[config.mk]
export PLATFORM = ihp-sg13g2
export DESIGN_NAME = switch_port_arbiter
export DESIGN_NICKNAME = d
export VERILOG_FILES = /design/src/rtl/switch_port_arbiter.sv
export SDC_FILE = /design/constraint.sdc
export NUM_CORES = 1
export LEC_CHECK = 0
export BUFFER_PORTS_ARGS = -buffer_cell sg13g2_buf_2
export CORE_UTILIZATION = 50
export DETAILED_ROUTE_END_ITERATION = 10
export PLACE_DENSITY_LB_ADDON = 0.08
export SLEW_MARGIN = 10
export SYNTH_ARGS = -nofsm -noshare
export SYNTH_HDL_FRONTEND = slang
export SYNTH_SLANG_ARGS = --single-unit
[constraint.sdc]
create_clock -name clk -period 1.56 [get_ports clk]
set_clock_uncertainty 0.05 [all_clocks]
set_input_delay 0.078 -clock clk [delete_from_list [all_inputs] [get_ports clk]]
set_output_delay 0.078 -clock clk [all_outputs]
set_load 0.03 [all_outputs]
[src/rtl/switch_port_arbiter.sv]
// switch_port_arbiter
//
// Control block for the 4-port switch datapath. Each input port presents a
// valid bit and an 8-bit destination address. The address is decoded to an
// output port, and each output is granted to one input at a time. Arbitration
// is round robin per output. A grant is held for the whole packet (while the
// owner keeps valid high). After each packet, the output spends one turnaround
// cycle before it can grant again.
//
// Optional feature (macro ARB_TIMEOUT_EN):
//   - Each output counts its BUSY cycles.
//   - After MAX_PKT_LEN cycles the grant is force-released and timeout[o]
//     pulses.
//   - Without the macro, grants are unbounded and timeout is tied low.
//
// Ports:
//   clk       system clock, all logic on posedge
//   reset     synchronous, active-high reset
//   valid_in  [3:0]  input i presents a packet word
//   addr_in   [31:0] addr_in[8*i+:8] is the destination address of input i
//   data_rd   [3:0]  receiver on output o can accept a word
//   rcv_rdy   [3:0]  input i owns an output whose receiver is ready
//   grant     [15:0] grant[4*o+i]: input i owns output o (one-hot or zero per o)
//   out_busy  [3:0]  output o currently granted
//   err_addr  [3:0]  one-cycle pulse: packet start with undecodable address
//   timeout   [3:0]  one-cycle pulse: output o grant force-released
module switch_port_arbiter #(
  parameter logic [7:0] PORT0_ADDR  = 8'h00,
  parameter logic [7:0] PORT1_ADDR  = 8'h01,
  parameter logic [7:0] PORT2_ADDR  = 8'h02,
  parameter logic [7:0] PORT3_ADDR  = 8'h03,
  parameter int         MAX_PKT_LEN = 64
) (
  input  logic        clk,
  input  logic        reset,
  input  logic [3:0]  valid_in,
  input  logic [31:0] addr_in,
  input  logic [3:0]  data_rd,
  output logic [3:0]  rcv_rdy,
  output logic [15:0] grant,
  output logic [3:0]  out_busy,
  output logic [3:0]  err_addr,
  output logic [3:0]  timeout
);

  typedef enum logic [1:0] {IDLE, BUSY, RELEASE} state_t;

  // A zero or negative grant length would make the timeout counter meaningless.
  if (MAX_PKT_LEN < 1) begin : g_bad_max_pkt_len
    $error("MAX_PKT_LEN must be at least 1");
  end

  state_t     state [4];
  logic [1:0] owner [4];
  logic [1:0] ptr   [4];
  logic [1:0] win   [4];
  logic [1:0] target [4];
  logic [3:0] req   [4];

  logic [3:0] dec_ok;
  logic [3:0] in_granted;
  logic [3:0] any_req;
  logic [3:0] pkt_end;
  logic [3:0] free_o;
  logic [3:0] releasing;
  logic [3:0] lockout;
  logic [3:0] valid_q;

`ifdef ARB_TIMEOUT_EN
  localparam int CNT_W = $clog2(MAX_PKT_LEN + 1);
  localparam logic [CNT_W-1:0] CNT_LAST = CNT_W'(MAX_PKT_LEN - 1);
  logic [CNT_W-1:0] cnt [4];
  logic [3:0]       hit;
`endif

  function automatic logic [7:0] port_addr(input int o);
    case (o)
      0:       return PORT0_ADDR;
      1:       return PORT1_ADDR;
      2:       return PORT2_ADDR;
      default: return PORT3_ADDR;
    endcase
  endfunction

  // Address decode. The scan runs from high to low so that, when several
  // port addresses are equal, the lowest output index is the one kept.
  always_comb begin
    for (int i = 0; i < 4; i++) begin
      dec_ok[i] = 1'b0;
      target[i] = 2'd0;
      for (int o = 3; o >= 0; o--) begin
        if (addr_in[8*i +: 8] == port_addr(o)) begin
          dec_ok[i] = 1'b1;
          target[i] = 2'(o);
        end
      end
      in_granted[i] = grant[i] | grant[4+i] | grant[8+i] | grant[12+i];
    end
  end

  // Per-output request vectors and round-robin winner.
  // The search for output o starts at ptr[o] and wraps modulo 4.
  always_comb begin : rr_pick
    logic       found;
    logic [1:0] idx;
    for (int o = 0; o < 4; o++) begin
      req[o] = '0;
      for (int i = 0; i < 4; i++) begin
        req[o][i] = valid_in[i] & dec_ok[i] & (target[i] == 2'(o)) &
                    ~in_granted[i] & ~lockout[i];
      end
      any_req[o] = |req[o];
      win[o]     = ptr[o];
      found      = 1'b0;
      for (int k = 0; k < 4; k++) begin
        idx = ptr[o] + 2'(k);
        if (!found && req[o][idx]) begin
          win[o] = idx;
          found  = 1'b1;
        end
      end
    end
  end

  // Release detection.
  //   - A packet ends normally when the owner drops valid.
  //   - With the timeout feature, a grant is also freed when its BUSY count
  //     reaches its limit.
  //   - releasing[] marks inputs losing their grant this cycle. If such an
  //     input still holds valid, it has to go low before it may request again.
  always_comb begin
    releasing = '0;
    for (int o = 0; o < 4; o++) begin
      pkt_end[o] = (state[o] == BUSY) & ~valid_in[owner[o]];
`ifdef ARB_TIMEOUT_EN
      hit[o]     = (state[o] == BUSY) & valid_in[owner[o]] & (cnt[o] == CNT_LAST);
      free_o[o]  = pkt_end[o] | hit[o];
`else
      free_o[o]  = pkt_end[o];
`endif
      if (free_o[o]) begin
        releasing[owner[o]] = 1'b1;
      end
    end
  end

  // The source handshake follows the registered grant, gated by the
  // receiver readiness of whichever output the input owns.
  always_comb begin
    for (int i = 0; i < 4; i++) begin
      rcv_rdy[i] = 1'b0;
      for (int o = 0; o < 4; o++) begin
        rcv_rdy[i] = rcv_rdy[i] | (grant[4*o+i] & data_rd[o]);
      end
    end
  end

  // Per-output FSMs, plus the per-input error-pulse and lockout state.
  //   - err_addr fires only on the rising edge of valid, so a long bad
  //     packet reports once.
  //   - Lockout clears as soon as valid is observed low.
  always_ff @(posedge clk) begin
    if (reset) begin
      grant    <= '0;
      out_busy <= '0;
      err_addr <= '0;
      lockout  <= '0;
      valid_q  <= '0;
      for (int o = 0; o < 4; o++) begin
        state[o] <= IDLE;
        owner[o] <= 2'd0;
        ptr[o]   <= 2'd0;
`ifdef ARB_TIMEOUT_EN
        cnt[o]   <= '0;
`endif
      end
`ifdef ARB_TIMEOUT_EN
      timeout  <= '0;
`endif
    end else begin
      err_addr <= valid_in & ~valid_q & ~dec_ok;
      valid_q  <= valid_in;
      lockout  <= valid_in & (lockout | releasing);
`ifdef ARB_TIMEOUT_EN
      timeout  <= hit;
`endif
      for (int o = 0; o < 4; o++) begin
        case (state[o])
          IDLE: begin
            if (any_req[o]) begin
              grant[4*o + int'(win[o])] <= 1'b1;
              out_busy[o] <= 1'b1;
              owner[o]    <= win[o];
              ptr[o]      <= win[o] + 2'd1;
              state[o]    <= BUSY;
`ifdef ARB_TIMEOUT_EN
              cnt[o]      <= '0;
`endif
            end
          end
          BUSY: begin
            if (free_o[o]) begin
              grant[4*o +: 4] <= 4'b0000;
              out_busy[o]     <= 1'b0;
              state[o]        <= RELEASE;
            end
`ifdef ARB_TIMEOUT_EN
            else begin
              cnt[o] <= cnt[o] + 1'b1;
            end
`endif
          end
          RELEASE: begin
            state[o] <= IDLE;
          end
          default: begin
            state[o] <= IDLE;
          end
        endcase
      end
    end
  end

`ifndef ARB_TIMEOUT_EN
  assign timeout = 4'b0000;
`endif

endmodule

==> results of run 1 <==
-- worst max-delay path, cell delays in order, from the launching register on --
cell and delay, ns:
dfrbpq_2 0.20, nor4_2 0.22, nand4_1 0.19, buf_2 0.12, nor3_2 0.15, a22oi_1 0.11
o21ai_1 0.17, nand2b_2 0.15, nand3b_1 0.09, a21oi_1 0.09
-- state kept, by name, summed over array words and instances, names as in the netlist --
name	cells
out_busy	4
err_addr	4
ptr	8
owner	8
lockout	4
grant	16
valid_q	4
state	8
-- what timing repair did --
action | in CTS | in global routing
setup buffers | 21 | 12
pin swaps | 30 | 23
endpoints found under the hold margin | 4 | 0
setup endpoints to repair | 31 | 36
gates resized for setup | 20 | 37
hold buffers | 1 | 0
-- metrics by stage --
| stage | instance area (um2) | std cells |
|---|---|---|
| 3_3_place_gp | 7610 | 594 |
| 3_5_place_dp | 7610 | 594 |
| 4_1_cts | 8080 | 632 |
| 6_report | 8320 | 644 |
| 5_1_grt | 8320 | 644 |
| 2_1_floorplan | 6430 | 452 |
-- placed cells by master, fill, tap and decap left out, types with 3 or more instances in the layout --
master / n
buf_1: 95
buf_2: 91
tiehi: 56
dfrbpq_1: 48
nand2_1: 34
o21ai_1: 29
nor2_1: 27
inv_1: 26
a21oi_1: 23
and2_1: 16
a22oi_1: 15
nand2b_1: 14
buf_4: 14
nor2b_1: 13
nor3_1: 13
nand3_1: 13
nor3_2: 11
nor4_2: 9
nand4_1: 9
a21oi_2: 9
dfrbpq_2: 8
nor4_1: 7
nand2_2: 7
and3_1: 5
and4_1: 4
and2_2: 4
or2_1: 4
nor2_2: 4
mux2_1: 4
tielo: 4
a221oi_1: 3
mux4_1: 3
a21o_1: 3
nor2b_2: 3
xnor2_1: 3
nand3b_1: 3
-- synth_stat cells, types with 2 or more instances --
| master | number |
|---|---|
| dfrbpq_1 | 56 |
| nand3b_1 | 3 |
| nand4_1 | 9 |
| and2_1 | 20 |
| xnor2_1 | 3 |
| nor2_1 | 31 |
| nor3_2 | 4 |
| a21oi_1 | 32 |
| nor4_1 | 10 |
| or2_1 | 4 |
| inv_1 | 26 |
| nor2b_1 | 16 |
| and4_1 | 5 |
| mux4_1 | 3 |
| a21o_1 | 3 |
| a22oi_1 | 15 |
| buf_1 | 9 |
| nor3_1 | 20 |
| nand2_1 | 41 |
| nand2b_1 | 16 |
| nor4_2 | 6 |
| o21ai_1 | 29 |
| mux2_1 | 4 |
| and3_1 | 5 |
| or4_1 | 2 |
| nand3_1 | 13 |
| a221oi_1 | 3 |
-- final timing paths --
check | endpoint | slack (ns) | from
max | grant[0] | -0.11 | grant[2]
min | err_addr[0] | 0.04 | valid_in[0]
max reg2reg | grant[0] | -0.11 | grant[2]
min reg2reg | err_addr[0] | 0.20 | valid_q[0]
-- report_power, final --
group | total (mW) | switching, mW | internal, mW
sequential | 1.95 | 0.00377 | 1.95
combinational | 0.181 | 0.111 | 0.0700
clock | 0.582 | 0.319 | 0.263
total | 2.72 | 0.434 | 2.28
-- final cells by class --
| type | instances | area (um2) |
|---|---|---|
| fillers | 574 | 3210 |
| multi-input cells | 299 | 3200 |
| flip-flops and latches | 56 | 2760 |
| repair buffers | 187 | 1600 |
| tie cells | 60 | 435 |
| clock buffers | 16 | 181 |
| inverters | 26 | 142 |
-- metal layers --
metal | share of wire [%] | GRT usage (%) | vias up
Metal1 | - | - | 1874
Metal2 | 54 | 25.7 | 1618
Metal3 | 40 | 13.5 | 149
Metal4 | 5.9 | 0.153 | 0
Metal5 | 0 | 0 | -
-- cell families after synthesis --
family	after synthesis	share of synthesized area [%]
compound gates	82	13.3
xor+xnor	4	0.970
flops	56	45.8
other cells	2	0.242
simple gates	205	32.3
buf+inv	37	3.85
mux	8	3.45
==> flow_summary.ini, run 1 <==
[worst_setup_path]
worstPathRequired_ns = 1.62
crit_arrival_ns = 1.73
reg2regPathDepth = 9
crit_fanout = 4
cp-start-kind = flip-flop
end_kind = flip-flop
path_class = flip-flop to flip-flop

[clock_network]
clock_latency_ns = 0.24
cts_root_buffer = buf_4
numCtsBuffers = 9
tritoncts = built
clkTransAtPathRegs_ns = 0.05
clock_path_buffers = 2
htree_levels = 3
clock-sinks = 56

[floorplan]
taps = 0
num_rows = 28
core_region_area_um2 = 11500
start_util_pct = 51.9
die_w_um = 144
die_h_um = 144
boundaryPins = 74
die_area_um2 = 20900

[hold_path]
hold_depth = 3
hp-class = input port to flip-flop

[logic_synthesis]
syn_avg_cell_area_um2 = 15.2
synth-seq-cells = 56
yosysTopAreaCellShare_pct = 45.8
ys_warn_count = 1
synth_cells = 394
mappedNetlistArea_um2 = 5990
synth.distinct_cells = 33
synth_top_area_cell = dfrbpq_1
synth_flop_cell = dfrbpq_1
ys_seq_area_share_pct = 45.8
synth_area_leaders = dfrbpq_1 (46%), nand2_1 (5.0%), a21oi_1 (4.8%)

[power]
ir_drop_uv = 4720
total_leakage_power_nw = 244
report.power.total_mw = 2.72
powerDensity_nw_per_um2 = 326

[global_routing]
overflow = 0
grt_pass1_wl_mm = 22.6
antenna_found_initial = 0
track_usage_pct = 9.44
grt_max_degree = 9
grt_pass1_vias = 3453

[sta]
slew_headroom_pct = 89.9
fmax_mhz = 598
setup_tns_ns = -1.19
tightest_slew_ns = 0.253
setup_ws_ns = -0.113
setup_viol = 26
whs_ns = 0.0433
finalHoldViolCount = 0
drv_fanout = 0
period_needed_ns = 1.67
period_share_pct = 107
slew_viol_final = 0
grt_setup_unrepaired = true

[placement]
pre_cts_ws_ns = -0.138
dp_hpwl_mm = 11.9
io_buffers = 69
gp_congestion = 0.536

[route]
drc = 0
drt_iter0_markers = 256
ant_nets = 0
post_drt_wl_per_cell_um = 22.9
vias = 3641
routed_wirelength_mm = 14.8
drt_first_pass_iters = 5
routedLengthmetal2_mm = 8.00
metal3_length_mm = 5.88
viasPerCell = 5.65
wl_metal4_um = 871

[job]
drv_cap = 0

[run_status]
outcome = finished, violations left
violations = negative setup slack

[final_layout]
drive_above_1_share_pct = 25.8
antenna_cells = 0
utilization_pct = 72.1
syn_to_final_growth_pct = 38.9
nNetsFinal = 681
(Power assumes the default switching activity.)
==> inputs of run 2 (changes only) <==
--- a/config.mk
+++ b/config.mk
@@ -5,8 +5,9 @@
 export SDC_FILE = /design/constraint.sdc
 export NUM_CORES = 1
 export LEC_CHECK = 0
+export ABC_AREA = 1
 export BUFFER_PORTS_ARGS = -buffer_cell sg13g2_buf_2
-export CORE_UTILIZATION = 50
+export CORE_UTILIZATION = 53
 export DETAILED_ROUTE_END_ITERATION = 10
 export PLACE_DENSITY_LB_ADDON = 0.08
 export SLEW_MARGIN = 10
==> flow_summary.ini, run 2 <==
[sta]
grt_setup_unrepaired = true
whs_ns = 0.0972
tightest_slew_ns = 0.402
period_needed_ns = 1.80
setup_ws_ns = -0.240
fmax_mhz = 556
finalHoldViolCount = 0
drv_fanout = 0
slew_viol_final = 0
slew_headroom_pct = 84.0
setup_viol = 33
period_share_pct = 115

[clock_network]
clock_path_buffers = 2
clock-sinks = 56
tritoncts = built
cts_root_buffer = buf_4
clkTransAtPathRegs_ns = 0.06
htree_levels = 3
hold_buffers = 0
numCtsBuffers = 9
clock_latency_ns = 0.24

[route]
routed_wirelength_mm = 18.1
drt_first_pass_iters = 5
post_drt_wl_per_cell_um = 20.8
ant_nets = 0
drc = 0
drt_iter0_markers = 337
vias = 4667
viasPerCell = 5.38

[hold_path]
hp-class = input port to flip-flop

[worst_setup_path]
reg2reg_slack_ns = -0.24
cp-start-kind = flip-flop
path_buf_inv = 1
path_delay_family = simple AND/OR/NAND/NOR gates
worstPathRequired_ns = 1.63
slowest_stage = dfrbpq_2
max_stage_delay_ns = 0.21
end_kind = flip-flop
path_class = flip-flop to flip-flop
path_cells = nor2_2, nand2_2, buf_2, nor3_2, nand2_2, o21ai_1, nand2_1, nand2_1, nor2_2, nand3_1, nand3_1, nand2_2, nand3_1, a21oi_2
crit_arrival_ns = 1.87
crit_fanout = 4

[placement]
gp_congestion = 0.542
pre_cts_ws_ns = -0.262
dp_hpwl_mm = 14.7
io_buffers = 69

[power]
report.power.total_mw = 2.74
powerDensity_nw_per_um2 = 279
total_leakage_power_nw = 293
ir_drop_uv = 5820

[floorplan]
taps = 0
start_util_pct = 54.1
die_h_um = 154
die_w_um = 154
boundaryPins = 74
num_rows = 31
core_region_area_um2 = 13900
die_area_um2 = 23700

[logic_synthesis]
synth_cells = 611
ys_warn_count = 1
mappedNetlistArea_um2 = 7520
synth_area_leaders = dfrbpq_1 (37%), nand2_1 (15%), nand3_1 (7.6%)
muxShareOfSynthArea_pct = 0.241
synth_xor_area_share_pct = 2.32
synth_top_area_cell = dfrbpq_1
synth_flop_cell = dfrbpq_1
synth_compound_area_share_pct = 7.82
synthSimpleGateAreaFrac_pct = 44.3
synth-seq-cells = 56
synth_most_common_cell = nand2_1
synth_commonest_cells = nand2_1 (156), inv_1 (63), nand3_1 (63)
synth_comb_area_leader = simple AND/OR/NAND/NOR gates
ys_seq_area_share_pct = 36.5
synth.distinct_cells = 32
syn_avg_cell_area_um2 = 12.3
yosysTopAreaCellShare_pct = 36.5

[global_routing]
antenna_found_initial = 0
grt_pass1_vias = 4566
grt_max_degree = 9
metal3_usage_pct = 16.0
overflow = 0
use_metal4_pct = 0.637
grt.busiest_layer = Metal2
grt_use_metal2_pct = 24.6
grt_pass1_wl_mm = 27.7
track_usage_pct = 10.0

[final_layout]
layout_commonest_cell = nand2_1
nNetsFinal = 908
largest_reg_flops = 16
syn_to_final_growth_pct = 31.0
regMostFlops = grant
n_fill_cell = 751
antenna_cells = 0
utilization_pct = 70.9
drive_above_1_share_pct = 29.0
layout.cells.most_common_list = nand2_1 (120), buf_1 (118), buf_2 (88)

[run_status]
violations = negative setup slack
outcome = finished, violations left

[job]
drv_cap = 0
[run 2: where the power goes]
group          internal (mW)  total (mW)  switching, mW
sequential              1.95        1.95        0.00338
combinational         0.0839       0.220          0.136
clock                  0.242       0.571          0.329
[run 2: cells by family (layout without fill, tap and decap cells)]
| group | count (synthesis) | in the layout |
|---|---|---|
| and+or+nand+nor | 387 | 387 |
| buffers and inverters | 93 | 292 |
| AOI/OAI and AO/OA | 60 | 60 |
| DFF | 56 | 56 |
| xor gates and xnor gates | 12 | 12 |
| other | 2 | 60 |
| muxes | 1 | 1 |
[run 2: worst paths after layout]
| check | startpoint | to | cells past startpoint |
|---|---|---|---|
| worst max-delay path | grant[10] | grant[6] | 14 |
| worst max register to register | grant[10] | grant[6] | 14 |
| worst min-delay path | reset | ptr[1][1] | 4 |
| worst min register to register | valid_q[0] | err_addr[0] | 1 |
[run 2: per-stage QoR]
step	std cells	instance area, um2	setup TNS, ns
final	868	9840	-5.09
after global routing	868	9840	-9.48
after CTS	851	9520	-4.62
after detailed placement	825	9140	-5.52
after global placement	825	9140	-4.31
after floorplan	669	7940	0
[run 2: per-layer routing]
layer | wire length, um | share of wire (%)
Metal5 | 35 | 0.19
Metal3 | 8040 | 45
Metal4 | 856 | 4.7
Metal2 | 9130 | 51
[run 2: cell type report]
class | count | area [um2] | area share (%)
Inverter | 71 | 421 | 4.28
Clock buffer | 13 | 160 | 1.62
Timing Repair Buffer | 208 | 1710 | 17.4
Tie cell | 60 | 435 | 4.42
Sequential cell | 56 | 2760 | 28.1
Multi-Input combinational cell | 460 | 4350 | 44.2
[run 2: tightest hold or removal path: cells and delay by family]
family        cells  cell delay, ns
buf+inv           1            0.12
simple gates      3            0.16
[run 2: timing repair]
item,in CTS,in global routing
setup buffers,13,19
endpoints found under the setup margin,32,40
pin swaps,34,55
resized for setup,31,58
==> inputs of run 3 (changes only) <==
==> constraint.sdc (replaced) <==
create_clock -name clk -period 1.56 [get_ports clk]
set_clock_uncertainty 0.05 [all_clocks]
set_input_delay 0.156 -clock clk [delete_from_list [all_inputs] [get_ports clk]]
set_output_delay 0.156 -clock clk [all_outputs]
set_load 0.03 [all_outputs]
==> flow_summary.ini, run 3 (synthesized netlist as in run 2, its figures left out) <==
[run_status]
outcome = finished, violations left
violations = negative setup slack

[final_layout]
syn_to_final_growth_pct = 29.4
n_fill_cell = 724
nNetsFinal = 895
layout_commonest_cell = nand2_1
regMostFlops = grant
largest_reg_flops = 16
antenna_cells = 0
drive_above_1_share_pct = 28.7
utilization_pct = 70.0
layout.cells.most_common_list = nand2_1 (122), buf_1 (108), buf_2 (89)
stdcell_count = 855

[sta]
slew_headroom_pct = 83.0
grt_setup_unrepaired = true
setup_ws_ns = -0.182
period_needed_ns = 1.74
period_share_pct = 112
setup_tns_ns = -4.39
slew_viol_final = 0
tightest_slew_ns = 0.426
drv_fanout = 0
whs_ns = 0.0841
setup_viol = 33
finalHoldViolCount = 0
fmax_mhz = 574

[worst_setup_path]
cp-start-kind = flip-flop
crit_fanout = 4
crit_arrival_ns = 1.82
path_class = flip-flop to flip-flop
worst_path_most_repeated_cell = nand2_1
slowest_stage = xnor2_1
max_stage_delay_ns = 0.21
path_cells = inv_2, nand3b_1, buf_1, nor3_2, nor2b_2, o21ai_1, nand2_1, nand2_2, buf_1, a21oi_2, xnor2_1, nand2_1, nand3_1, nand2_1
worstPathRequired_ns = 1.63
end_kind = flip-flop
reg2regPathDepth = 14

[floorplan]
boundaryPins = 74
core_region_area_um2 = 13900
num_rows = 31
taps = 0
start_util_pct = 54.1
die_w_um = 154
die_h_um = 154
die_area_um2 = 23700

[hold_path]
hold_depth = 2
hp-class = input port to flip-flop

[placement]
pre_cts_ws_ns = -0.269
io_buffers = 69
placedCellCount = 819
gp_congestion = 0.544
dp_hpwl_mm = 14.5

[route]
routed_wirelength_mm = 17.8
drc = 0
drt_first_pass_iters = 5
vias = 4595
post_drt_wl_per_cell_um = 20.9
ant_nets = 0
viasPerCell = 5.37
drt_iter0_markers = 339

[power]
clockPowerShare_pct = 20.8
switching_share_pct = 17.0
comb_power_share_pct = 8.0
powerDensity_nw_per_um2 = 282
power_switching_mw = 0.467
intPower_mw = 2.27
total_leakage_power_nw = 308
power_frac_seq_pct = 71.2
ir_drop_uv = 7860

[clock_network]
cts_root_buffer = buf_4
clkTransAtPathRegs_ns = 0.06
tritoncts = built
clock-sinks = 56
htree_levels = 3
numCtsBuffers = 9
clock_path_buffers = 2
clock_latency_ns = 0.24

[global_routing]
grt_max_degree = 9
antenna_found_initial = 0
overflow = 0
track_usage_pct = 10.0
grt_pass1_wl_mm = 27.6
grt_pass1_vias = 4564

[job]
drv_cap = 0
-- run 3: timing repair --
action                                  in CTS  in global routing
setup buffers                               11                 15
resized for setup                           43                 39
endpoints found under the setup margin      34                 39
hold buffers                                 0                  0
pin swaps                                   41                 54
-- run 3: area by class of cell --
cell class              count  area [um2]  share of cell area, %
flip-flops and latches     56        2750                   28.3
inverters                  71         421                   4.33
multi-input cells         460        4360                   44.8
tie cells                  60         435                   4.48
clock buffers              13         160                   1.64
repair buffers            195        1590                   16.4
-- run 3: path summary, 6_finish.rpt --
check | start | end | slack [ns]
min | reset | state[1][1] | 0.08
min reg2reg | valid_q[0] | err_addr[0] | 0.19
max reg2reg | grant[13] | ptr[0][1] | -0.18
max | grant[13] | ptr[0][1] | -0.18
-- run 3: metrics by stage --
step                total power [mW]  cell area [um2]
finish                          2.74             9720
global route                    2.83             9720
CTS                             2.74             9480
detailed placement              2.18             9090
global placement                2.18             9090
floorplan                       2.09             7940
-- run 3: worst max-delay path: cells and delay by family, from the launching register on --
| kind | cells | cell delay [ns] |
|---|---|---|
| flip-flops | 1 | 0.19 |
| buffers and inverters | 3 | 0.25 |
| AND/OR/NAND/NOR | 8 | 0.74 |
| AO/OA/AOI/OAI | 2 | 0.18 |
| XOR/XNOR | 1 | 0.21 |
-- run 3: power groups by stage --
| stage | logic [mW] | clock network (mW) | registers [mW] |
|---|---|---|---|
| floorplan | 0.108 | 0 | 1.99 |
| global placement | 0.195 | 0 | 1.98 |
| detailed placement | 0.200 | 0 | 1.98 |
| CTS | 0.206 | 0.585 | 1.95 |
| global route | 0.242 | 0.637 | 1.95 |
| finish | 0.220 | 0.570 | 1.95 |
-- run 3: routing by layer --
metal | vias up | wire [um] | global-route usage (%)
Metal1 | 2434 | - | -
Metal3 | 140 | 7970 | 16.0
Metal5 | - | 30 | 0
Metal4 | 2 | 916 | 0.599
Metal2 | 2019 | 8930 | 24.7
